===== config.mk =====
export PLATFORM = ihp-sg13g2
export DESIGN_NAME = bidir_bounce_counter
export DESIGN_NICKNAME = d
export VERILOG_FILES = /design/src/rtl/bidir_bounce_counter.sv
export SDC_FILE = /design/constraint.sdc
export NUM_CORES = 1
export LEC_CHECK = 0
export BUFFER_PORTS_ARGS = -buffer_cell sg13g2_buf_4
export CAP_MARGIN = 20
export CELL_PAD_IN_SITES_DETAIL_PLACEMENT = 1
export CELL_PAD_IN_SITES_GLOBAL_PLACEMENT = 2
export CORE_ASPECT_RATIO = 1.25
export CORE_UTILIZATION = 34
export CTS_CLUSTER_DIAMETER = 30
export CTS_CLUSTER_SIZE = 5
export DETAILED_ROUTE_END_ITERATION = 10
export HOLD_SLACK_MARGIN = 0.02
export MAX_ROUTING_LAYER = Metal4
export PLACE_DENSITY_LB_ADDON = 0.25
export SYNTH_ARGS = -nofsm -noshare
export SYNTH_HDL_FRONTEND = slang
export SYNTH_SLANG_ARGS = --single-unit

===== constraint.sdc =====
create_clock -name clk -period 1.5 [get_ports clk]
set_input_delay 0.3 -clock clk [delete_from_list [all_inputs] [get_ports clk]]
set_output_delay 0.3 -clock clk [all_outputs]
set_load 0.1 [all_outputs]

===== src/rtl/bidir_bounce_counter.sv =====
// Up/down counter with programmable bounds: bounce, up-wrap, down-wrap and hold modes.
// Define PRESCALE_EN to add a divider so that a step needs PRESCALE enabled cycles.
module bidir_bounce_counter #(
  parameter int unsigned WIDTH    = 3,
  parameter int unsigned LO       = 0,
  parameter int unsigned HI       = 7,
  parameter int unsigned PRESCALE = 1
) (
  input  logic             clk,
  input  logic             reset_n,
  input  logic             en,
  input  logic [1:0]       mode,
  input  logic             load,
  input  logic [WIDTH-1:0] load_val,
  output logic [WIDTH-1:0] count,
  output logic             dir,
  output logic             at_lo,
  output logic             at_hi,
  output logic             turn,
  output logic [7:0]       periods
);

  typedef enum logic [1:0] {
    MODE_BOUNCE = 2'b00,
    MODE_UP     = 2'b01,
    MODE_DOWN   = 2'b10,
    MODE_HOLD   = 2'b11
  } mode_e;

  if (WIDTH < 2 || WIDTH > 16) begin : g_bad_width
    $error("bidir_bounce_counter: WIDTH must be in 2..16");
  end
  if (LO >= HI) begin : g_bad_bounds
    $error("bidir_bounce_counter: LO must be below HI");
  end
  if ((HI >> WIDTH) != 0) begin : g_bad_hi
    $error("bidir_bounce_counter: HI does not fit in WIDTH bits");
  end
  if (PRESCALE < 1 || PRESCALE > 65535) begin : g_bad_prescale
    $error("bidir_bounce_counter: PRESCALE must be in 1..65535");
  end

  localparam logic [WIDTH-1:0] LO_V = WIDTH'(LO);
  localparam logic [WIDTH-1:0] HI_V = WIDTH'(HI);
  localparam logic [WIDTH-1:0] ONE  = WIDTH'(1);

  function automatic logic [WIDTH-1:0] clamp(input logic [WIDTH-1:0] v);
    if (v < LO_V) return LO_V;
    if (v > HI_V) return HI_V;
    return v;
  endfunction

  // Direction follows the new count so bounce sits on a bound already pointing away.
  function automatic logic dir_rule(input mode_e m, input logic [WIDTH-1:0] c, input logic d);
    if (m == MODE_UP)   return 1'b0;
    if (m == MODE_DOWN) return 1'b1;
    if (c == HI_V)      return 1'b1;
    if (c == LO_V)      return 1'b0;
    return d;
  endfunction

  function automatic logic [WIDTH-1:0] step_val(input mode_e m, input logic [WIDTH-1:0] c,
                                               input logic d);
    case (m)
      MODE_BOUNCE: begin
        if (!d) return (c == HI_V) ? c - ONE : c + ONE;
        return (c == LO_V) ? c + ONE : c - ONE;
      end
      MODE_UP:   return (c == HI_V) ? LO_V : c + ONE;
      MODE_DOWN: return (c == LO_V) ? HI_V : c - ONE;
      default:   return c;
    endcase
  endfunction

  mode_e            mode_s;
  logic [WIDTH-1:0] count_d;
  logic             dir_d;
  logic             turn_d;
  logic [7:0]       periods_d;
  logic             step;

`ifdef PRESCALE_EN
  localparam logic [15:0] DIV_LAST = 16'(PRESCALE - 1);
  logic [15:0] div_q;
  logic [15:0] div_d;
`endif

  assign mode_s = mode_e'(mode);
  assign at_lo  = (count == LO_V);
  assign at_hi  = (count == HI_V);

  // Next-state: load beats step beats idle.
  always_comb begin
    count_d   = count;
    dir_d     = dir;
    turn_d    = 1'b0;
    periods_d = periods;
    step      = 1'b0;
`ifdef PRESCALE_EN
    div_d     = div_q;
`endif
    if (load) begin
      count_d = clamp(load_val);
      dir_d   = dir_rule(mode_s, count_d, dir);
`ifdef PRESCALE_EN
      div_d   = 16'd0;
`endif
    end else if (en && mode_s != MODE_HOLD) begin
`ifdef PRESCALE_EN
      if (div_q == DIV_LAST) begin
        step  = 1'b1;
        div_d = 16'd0;
      end else begin
        div_d = div_q + 16'd1;
      end
`else
      step = 1'b1;
`endif
      if (step) begin
        count_d = step_val(mode_s, count, dir);
        dir_d   = dir_rule(mode_s, count_d, dir);
        turn_d  = (count_d == LO_V) || (count_d == HI_V);
        if (count_d == LO_V) periods_d = periods + 8'd1;
      end
    end
  end

  always_ff @(posedge clk or negedge reset_n) begin
    if (!reset_n) begin
      count   <= LO_V;
      dir     <= 1'b0;
      turn    <= 1'b0;
      periods <= 8'd0;
`ifdef PRESCALE_EN
      div_q   <= 16'd0;
`endif
    end else begin
      count   <= count_d;
      dir     <= dir_d;
      turn    <= turn_d;
      periods <= periods_d;
`ifdef PRESCALE_EN
      div_q   <= div_d;
`endif
    end
  end

endmodule


# ---- Word-level counts from Yosys, hierarchy flattened
# Index checks and enable logic that the tools add are counted.
# W data, S select, Z words.
dict set report word_totals {
  ff_bits 13
  wordCells 88
}
dict set report op_classes {
  n_bitwise 1
  reduce_logical 10
  eq_ne 7
  mux 63
  add_sub_neg 3
}
# op count
set ops {}
lappend ops {{$mux W1} 52}
lappend ops {{$mux W3} 10}
lappend ops {{$eq A3 B3 Y1 const B} 3}
lappend ops {{$logic_not A3 Y1} 3}
lappend ops {{$pmux W3 S3} 1}
lappend ops {{$add A8 B1 Y8 const B} 1}
lappend ops {{$reduce_and A3 Y1} 2}
lappend ops {{$ne A5 B1 Y1 const B} 1}
lappend ops {{$reduce_bool A5 Y1} 1}
lappend ops {{$add A3 B1 Y3 const B} 1}
lappend ops {{$sub A3 B1 Y3 const B} 1}
lappend ops {{$eq A2 B1 Y1 const B} 1}
lappend ops {{$eq A2 B2 Y1 const B} 1}
lappend ops {{$logic_not A2 Y1} 1}
lappend ops {{$ne A2 B2 Y1 const B} 1}
lappend ops {{$reduce_bool A2 Y1} 1}
lappend ops {{$logic_and A1 B1 Y1} 1}
lappend ops {{$logic_or A1 B1 Y1} 1}
lappend ops {{$not A1 Y1} 1}

# ---- Logic depth before layout (Yosys ltp)
# Gate-level depths: netlist (run 1).
dict set report depth {
  word_depth 25
  depth_mapped 8
  mapped_depth_nobuf 5
}

# ---- Worst setup path before layout (run 1)
# Ideal clock, no wire load.
dict set report synth_path {
  path_type {reg-to-output}
  start {reg count[1]}
  end {out at_lo}
  path_buffers 1
  required_ns 1.200
  slack_ns -0.098
  arrival_time_ns 1.298
  stages_incl_launch_ff 4
  cell_sequence {dfrbpq_1 > buf_8 > or2_1 > nor2_1}
}
dict set report synth_between {
  elab_chain_cells 1
}
# element line
set synth_rtl {}
lappend synth_rtl {{from (decl)} 15} ;# output logic [WIDTH-1:0] count,
lappend synth_rtl {{from (signal assigned)} 138} ;# count <= count_d;
lappend synth_rtl {{$logic_not A3 Y1} 89} ;# assign at_lo = (count == LO_V);
lappend synth_rtl {{to (decl)} 17} ;# output logic at_lo,
# Every way passes these cells.

# ---- Worst setup path after layout (run 1)
dict set report layout_path {
  start {reg count[0]}
  end {reg periods[5]}
}
dict set report layout_between {
  elab_chain_cells 9
}
# element line
set layout_rtl {}
lappend layout_rtl {{$add A3 B1 Y3, or another cell as far along} {66, 67, 69}}
lappend layout_rtl {{$mux W3 (2 in series)} 66} ;# if (!d) return (c == HI_V) ? c - ONE : c + ONE;
lappend layout_rtl {{$mux W3} 67} ;# return (c == LO_V) ? c + ONE : c - ONE;
lappend layout_rtl {{$pmux W3 S3 *} 64} ;# case (m)
lappend layout_rtl {{$mux W3 *} 108} ;# end else if (en && mode_s != MODE_HOLD) begin
lappend layout_rtl {{$mux W3 *} 102} ;# if (load) begin
lappend layout_rtl {{$logic_not A3 Y1 *} 123} ;# if (count_d == LO_V) periods_d = periods + 8'd1;
lappend layout_rtl {{$reduce_and A3 Y1 (no line) *} -}
lappend layout_rtl {{to (signal assigned)} 141} ;# periods <= periods_d;
lappend layout_rtl {{to (decl)} 20} ;# output logic [7:0] periods
# Mark *: on every way between the ends. The rest lies on a longest branch, timed or not. The select of a mux whose other input is x is not followed.
# A chain may end at the register's enable or synchronous reset.

==> impl_metrics.json, run 1 <==
{
  "wl_metal4_um": 141,
  "grt_pass1_vias": 887,
  "synthCells": 112,
  "ys_ff_latch": 13,
  "vias": 834,
  "slew_violations": 0,
  "cp-startpoint": "count[0]",
  "post-route-period-util": 0.836,
  "netlist_area_mm2": 0.00166,
  "nets": 152,
  "clk_latency_ns": 0.17,
  "core_mm2": 0.00468,
  "syn_nets": 121,
  "cp_top_family": "simple AND/OR/NAND/NOR gates",
  "rsz0062_at_grt": "no",
  "grt_max_degree": 9,
  "fin_tns_setup_ns": 0,
  "wl_mm": 3.49,
  "cp_max_fo": 8,
  "power_leakage_nw": 167,
  "hp-class": "register to register",
  "min_period_ns": 1.25,
  "setup_slack_ns": 0.246,
  "cts_sinks": 13,
  "cts_buffers": 3,
  "hold_viol": 0,
  "gp_congestion": 0.606,
  "status": "finished, final reports clean",
  "dp_hpwl_mm": 2.96,
  "use_metal3": 0.0606,
  "critPathKind": "register to register",
  "powerDensity_mw_per_mm2": 528,
  "hold_start": "periods[7]",
  "cts_tree": "done",
  "wl_metal3_mm": 1.29,
  "taps": 0,
  "antenna_left": 0,
  "cts_resized": 0,
  "cts-htree-levels": 1,
  "maxCapViolations": 0,
  "ff_latch_area_um2": 637,
  "drive_gt1_frac": 0.225,
  "synth_cell_types": 27,
  "io_buffers": 23,
  "place_area_mm2": 0.00195,
  "startpoint_type": "register",
  "clock_path_buffers": 2,
  "ys_seq_area_frac": 0.384,
  "area_delta_synth_final_pct": 20.6,
  "critical_path_buf_inv_count": 1,
  "die_w_um": 97.4,
  "grt_antenna_before_repair": 0,
  "grt-ovfl-total": 0,
  "multi_input_area_um2": 860,
  "drtIter0Drc": 77,
  "track_usage": 0.0679,
  "route.detailed.drc": 0,
  "drtPass1Iterations": 4,
  "max_slew_margin": 0.927,
  "dpl.cell_count": 138,
  "die-area_mm2": 0.0110,
  "design_area_mm2": 0.00200,
  "fmaxAchievable_mhz": 798,
  "start_util": 0.354,
  "cts-root-buf": "buf_4",
  "ys_warn_count": 1,
  "diodes": 0,
  "wl_metal2_mm": 2.06,
  "vias_per_cell": 5.87,
  "post-route-util": 0.427,
  "critPathMaxStageDelay_ns": 0.28,
  "ir_drop_v": 0.00195,
  "detail_route.wl_per_cell_um": 24.6,
  "grt_pass1_wl_mm": 5.80,
  "post_cts.repair.setup_buffers": 0,
  "drv_fanout": 0,
  "busiest_layer": "Metal2",
  "r2r_start": "count[0]",
  "path_clk_slew_ns": 0.04,
  "worstPathArrival_ns": 1.31,
  "grtUsagemetal2": 0.146,
  "io_pins": 24,
  "cp_cell_sequence": "and2_2 -> a22oi_1 -> o21ai_1 -> buf_1 -> nand4_1 -> xnor2_1",
  "finalSetupViolCount": 0,
  "slowest_stage": "dfrbpq_1",
  "grt_use_metal4": 0,
  "fin_skew_ns": 0.000629,
  "worstMarginPinSlew_ns": 0.184,
  "cts-hold-fix-buffers": 0,
  "row_count": 20,
  "cp.required_ns": 1.55,
  "dieHeight_um": 113,
  "place_ws_ns": 0.235,
  "layout.cells.non_filler": 142,
  "fill_cells": 353,
  "worst_setup_path_end_kind": "register",
  "syn_area_per_cell_um2": 14.8
}
-- metrics by stage --
step                power [mW]  hold slack (ns)
finish                    1.05            0.295
global route              1.11            0.296
CTS                       1.06            0.294
detailed placement       0.923            0.289
global placement         0.917            0.284
floorplan                0.821            0.397
-- cells by family after synthesis --
group / after synthesis / share of synthesized area
and+or+nand+nor: 46 / 0.255
AOI/OAI and AO/OA: 29 / 0.174
buffers and inverters: 14 / 0.0986
DFF: 13 / 0.384
xor gates and xnor gates: 10 / 0.0876
-- area by class of cell --
type | count | share of cell area
clock buffers | 3 | 0.0218
clock inverters | 1 | 0.00272
inverters | 7 | 0.0227
multi-input cells | 85 | 0.431
flip-flops and latches | 13 | 0.319
repair buffers | 33 | 0.203
-- synthesized netlist by cell type, drive strengths merged --
library cell / instances / area [µm²]
o21ai: 15 / 136
dfrbpq: 13 / 637
nor2: 9 / 72.6
xnor2: 9 / 131
and2: 8 / 74.4
buf: 7 / 118
inv: 7 / 45.4
a22oi: 6 / 65.1
nand2: 6 / 43.5
nand4: 6 / 65.3
a21oi: 5 / 45.4
nand3: 5 / 45.4
nor2b: 4 / 36.3
a221oi: 2 / 29.0
and4: 2 / 29.0
nand2b: 2 / 18.1
or2: 2 / 18.1
a21o: 1 / 12.7
nor3: 1 / 9.07
nor4: 1 / 10.9
xor2: 1 / 14.5
-- registers in the layout, indices dropped and copies added, names as in the netlist --
register and count:
count 3, dir 1, periods 8, turn 1
-- power breakdown --
| part | internal, mW | switching, mW |
|---|---|---|
| Combinational | 0.108 | 0.252 |
| Clock | 0.0756 | 0.0661 |
| Sequential | 0.517 | 0.0359 |
-- worst paths after layout --
check,to,slack (ns),depth (start not counted)
min,periods[7],0.29,1
min reg2reg,periods[7],0.29,1
max in group asynchronous,periods[3],0.92,2
max reg2reg,periods[5],0.25,6
min in group asynchronous,periods[6],0.33,1
max,periods[5],0.25,6
-- per-layer routing --
| layer | vias to the layer above | share of wire |
|---|---|---|
| Metal4 | 0 | 0.040 |
| Metal1 | 462 | - |
| Metal3 | 17 | 0.37 |
| Metal2 | 355 | 0.59 |
| Metal5 | - | 0 |
-- cell usage in the layout (no fill, tap or decap), drive strengths merged --
cell / instances
or2: 2
and4: 2
inv: 8
nand2b: 2
nor2: 9
nor2b: 4
a21o: 1
a21oi: 5
a22oi: 6
a221oi: 2
xnor2: 9
and2: 8
xor2: 1
o21ai: 15
dfrbpq: 13
nand2: 6
nand4: 6
nor3: 1
nor4: 1
nand3: 5
buf: 36
No activity file was read; power rests on OpenSTA's default activity.
==> run 2: changes to the inputs <==
==> constraint.sdc (replaced) <==
create_clock -name clk -period 1.2 [get_ports clk]
set_input_delay 0.24 -clock clk [delete_from_list [all_inputs] [get_ports clk]]
set_output_delay 0.24 -clock clk [all_outputs]
set_load 0.1 [all_outputs]
==> run 2 against run 1 <==
Combinational power rose by 30%. Sequential cell count unchanged. Critical endpoint is now at_lo. Routed wire length grew 4.5%.
==> impl_metrics.json, run 2 (synthesis gave the netlist of run 1 again) <==
{
  "place_ws_ns": 0.0548,
  "fin_skew_ns": 0.00171,
  "worst_setup_path_end_kind": "primary output",
  "nets": 156,
  "drv_fanout": 0,
  "start_util": 0.354,
  "track_usage": 0.0692,
  "rsz0062_at_grt": "no",
  "clock_path_buffers": 2,
  "grt-ovfl-total": 0,
  "grt_pass1_wl_mm": 5.92,
  "taps": 0,
  "cp_top_family": "buffers and inverters",
  "ir_drop_v": 0.00315,
  "die_w_um": 97.4,
  "finalSetupViolCount": 0,
  "post-route-period-util": 0.936,
  "cts_tree": "done",
  "area_delta_synth_final_pct": 24.8,
  "cp.required_ns": 0.96,
  "power_leakage_nw": 163,
  "critPathKind": "register to primary output",
  "critical_path_buf_inv_count": 2,
  "setup_slack_ns": 0.0769,
  "drive_gt1_frac": 0.295,
  "clk_latency_ns": 0.17,
  "row_count": 20,
  "dieHeight_um": 113,
  "grt_max_degree": 9,
  "io_pins": 24,
  "reg_top3": "periods (8), count (3)",
  "cts_sinks": 13,
  "multi_input_area_um2": 865,
  "slowest_stage": "dfrbpq_2",
  "grt_pass1_vias": 954,
  "gp_congestion": 0.629,
  "path_clk_slew_ns": 0.05,
  "antenna_left": 0,
  "worstMarginPinSlew_ns": 0.220,
  "vias": 934,
  "drtPass1Iterations": 4,
  "cts_buffers": 3,
  "startpoint_type": "register",
  "vias_per_cell": 6.40,
  "grt_antenna_before_repair": 0,
  "diodes": 0,
  "die-area_mm2": 0.0110,
  "finalPower_mw": 1.35,
  "layout_commonest_cell": "buf_4",
  "fill_cells": 345,
  "cts-htree-levels": 1,
  "max_slew_margin": 0.912,
  "hold_viol": 0,
  "top_register": "periods",
  "maxCapViolations": 0,
  "ff_latch_area_um2": 648,
  "dp_hpwl_mm": 2.93,
  "worstPathArrival_ns": 0.88,
  "largest_reg_flops": 8,
  "critPathMaxStageDelay_ns": 0.22,
  "status": "finished, final reports clean",
  "hp-class": "input pin to register",
  "cts-hold-fix-buffers": 0,
  "wl_mm": 3.65,
  "min_period_ns": 1.12,
  "final_cell_mix": "24 x buf_4, 15 x o21ai_1, 11 x buf_1, 9 x xnor2_1, 7 x dfrbpq_1",
  "route.detailed.drc": 0,
  "drtIter0Drc": 47,
  "core_mm2": 0.00468,
  "io_buffers": 23,
  "powerDensity_mw_per_mm2": 653,
  "detail_route.wl_per_cell_um": 25.0,
  "place_area_mm2": 0.00198,
  "design_area_mm2": 0.00207,
  "fmaxAchievable_mhz": 890,
  "cp_max_fo": 7,
  "cts-root-buf": "buf_4",
  "cp_cell_sequence": "buf_1 -> or2_1 -> nor2_2 -> buf_8",
  "slew_violations": 0
}
[run 2: changes by cell type in the layout (fill, tap and decap cells not counted), moves of 2 or more]
cell / delta
buf_4: -2
buf_2: +3
dfrbpq_2: +6
dfrbpq_1: -6
buf_8: +2
[run 2: through the flow]
stage	hold slack, ns	setup TNS, ns	cells	utilization
finish	0.246	0	146	0.441
floorplan	0.337	-0.486	112	-
global placement	0.275	0	140	0.423
global route	0.250	0	146	0.441
CTS	0.244	0	144	0.435
detailed placement	0.277	0	140	0.423
[run 2: final cells by class]
cell class,instances,area share
inverter,7,0.0219
clock inverter,1,0.00263
clock buffer,3,0.0211
multi-input combinational,85,0.419
sequential,13,0.313
timing repair buffer,37,0.222
[run 2: what timing repair did]
action | in CTS | in global routing
setup endpoints to repair | 1 | 3
setup buffers | 0 | 2
gates resized for setup | 1 | 3
pin swaps | 0 | 1
[run 2: worst reg2reg max path: cells and delay by family (launching register included)]
family | cells | stage delay [ns]
xor gates and xnor gates | 1 | 0.12
AOI/OAI and AO/OA | 1 | 0.05
buffers and inverters | 1 | 0.13
DFF | 1 | 0.24
and+or+nand+nor | 3 | 0.42
[run 2: final timing paths]
check                        endpoint  cells after the start  slack (ns)        start
max reg2reg                periods[2]                      6        0.12     count[0]
max                             at_lo                      4        0.08     count[1]
min reg2reg                periods[7]                      1        0.29   periods[7]
max in group asynchronous        turn                      2        0.65      reset_n
min in group asynchronous    count[0]                      1        0.26      reset_n
min                          count[0]                      3        0.25  load_val[0]
[run 2: routing by layer]
| layer | global-route usage | wire, µm | vias up |
|---|---|---|---|
| Metal4 | 0.00275 | 247 | 0 |
| Metal3 | 0.0653 | 1490 | 44 |
| Metal2 | 0.141 | 1920 | 421 |
| Metal1 | - | - | 469 |
| Metal5 | - | 0 | - |
[run 2: power by group]
group	internal (mW)	switching, mW	total [mW]
registers	0.653	0.0474	0.701
logic	0.150	0.318	0.467
clock network	0.0946	0.0867	0.181
==> run 3: changes to the inputs <==
--- a/config.mk
+++ b/config.mk
@@ -17,6 +17,7 @@
 export HOLD_SLACK_MARGIN = 0.02
 export MAX_ROUTING_LAYER = Metal4
 export PLACE_DENSITY_LB_ADDON = 0.25
+export RECOVER_POWER = 100
 export SYNTH_ARGS = -nofsm -noshare
 export SYNTH_HDL_FRONTEND = slang
 export SYNTH_SLANG_ARGS = --single-unit
==> run 3 against run 2 <==
Sequential cell count stayed put. Maximum frequency rose by 0.73%. Core utilization decreased by 2.2 points. Critical path type unchanged. Critical path depth unchanged. Final cell count is the same. Highest routed layer unchanged.
==> impl_metrics.json, run 3 (synthesis gave the netlist of run 1 again) <==
{
  "grt_pass1_vias": 954,
  "top_register": "periods",
  "detail_route.wl_per_cell_um": 25.2,
  "grt_antenna_before_repair": 0,
  "hold_viol": 0,
  "layout_commonest_cell": "buf_1",
  "worstMarginPinSlew_ns": 0.424,
  "start_util": 0.354,
  "startpoint_type": "register",
  "wl_metal3_mm": 1.53,
  "min_period_ns": 1.11,
  "grt_pass1_wl_mm": 5.92,
  "maxCapViolations": 0,
  "wl_mm": 3.67,
  "grt-ovfl-total": 0,
  "drv_fanout": 0,
  "ir_drop_v": 0.00315,
  "die-area_mm2": 0.0110,
  "finalSetupViolCount": 0,
  "cp.required_ns": 0.96,
  "antenna_left": 0,
  "core_mm2": 0.00468,
  "dieHeight_um": 113,
  "io_buffers": 23,
  "largest_reg_flops": 8,
  "slew_violations": 0,
  "nets": 156,
  "gp_congestion": 0.629,
  "grt_max_degree": 9,
  "cp_max_fo": 7,
  "finalPower_mw": 1.31,
  "taps": 0,
  "track_usage": 0.0692,
  "cts-root-buf": "buf_4",
  "place_ws_ns": 0.0548,
  "post-route-period-util": 0.929,
  "hp-class": "input pin to register",
  "wl_metal4_um": 240,
  "final_cell_mix": "23 x buf_1, 15 x o21ai_1, 9 x xnor2_1, 9 x buf_4, 7 x dfrbpq_1",
  "worst_setup_path_end_kind": "primary output",
  "worstPathArrival_ns": 0.87,
  "vias": 935,
  "cts-htree-levels": 1,
  "drtIter0Drc": 54,
  "drive_gt1_frac": 0.212,
  "area_delta_synth_final_pct": 18.5,
  "route.detailed.drc": 0,
  "dp_hpwl_mm": 2.93,
  "design_area_mm2": 0.00196,
  "row_count": 20,
  "cts_sinks": 13,
  "power_leakage_nw": 166,
  "critPathKind": "register to primary output",
  "diodes": 0,
  "drtPass1Iterations": 4,
  "clk_latency_ns": 0.17,
  "fmaxAchievable_mhz": 897,
  "path_clk_slew_ns": 0.05,
  "cts_tree": "done",
  "wl_metal2_mm": 1.91,
  "max_slew_margin": 0.831,
  "rsz0062_at_grt": "no",
  "post-route-util": 0.419,
  "fin_skew_ns": 0.00219,
  "reg_top3": "periods (8), count (3)",
  "cts_buffers": 3,
  "io_pins": 24,
  "setup_slack_ns": 0.0851,
  "clock_path_buffers": 2,
  "powerDensity_mw_per_mm2": 669,
  "vias_per_cell": 6.40,
  "place_area_mm2": 0.00198,
  "status": "finished, final reports clean",
  "die_w_um": 97.4
}
run 3: repair_timing:
action | 4_1_cts | 5_1_grt
resized for setup | 1 | 3
hold buffers | 0 | 0
setup buffers | 0 | 2
endpoints found under the setup margin | 1 | 3
pin swaps | 0 | 1
cloned | 0 | 0
run 3: worst max-delay path, cell delays in order, from the launching register on:
cell and delay [ns]:
dfrbpq_2 0.22, buf_1 0.14, or2_1 0.15, nor2_2 0.07
buf_8 0.12
run 3: path summary, 6_finish.rpt:
path / from / end / slack [ns] / cells past startpoint
worst max register to register: count[0] / periods[2] / 0.12 / 6
max in group asynchronous: reset_n / turn / 0.57 / 2
min in group asynchronous: reset_n / count[0] / 0.34 / 1
worst max-delay path: count[1] / at_lo / 0.09 / 4
worst min register to register: periods[7] / periods[7] / 0.28 / 1
worst min-delay path: load_val[0] / count[0] / 0.25 / 3
run 3: report_power, final:
group,switching (mW),internal [mW]
clock network,0.0861,0.0946
registers,0.0451,0.653
logic,0.317,0.118
run 3: metrics by stage:
stage	TNS [ns]	cells	hold slack (ns)
CTS	0	144	0.244
detailed placement	0	140	0.277
global route	0	146	0.250
floorplan	-0.486	112	0.337
global placement	0	140	0.275
finish	0	146	0.245
run 3: cell type report:
class	instances	area, µm²
multi-input cells	85	865
flip-flops and latches	13	648
inverters	7	45.4
repair buffers	37	356
clock inverters	1	5.44
fillers	355	2720
clock buffers	3	43.5
run 3: layer usage:
layer	part of all wire	global-route usage
Metal5	0	-
Metal4	0.065	0.00275
Metal3	0.42	0.0653
Metal2	0.52	0.141
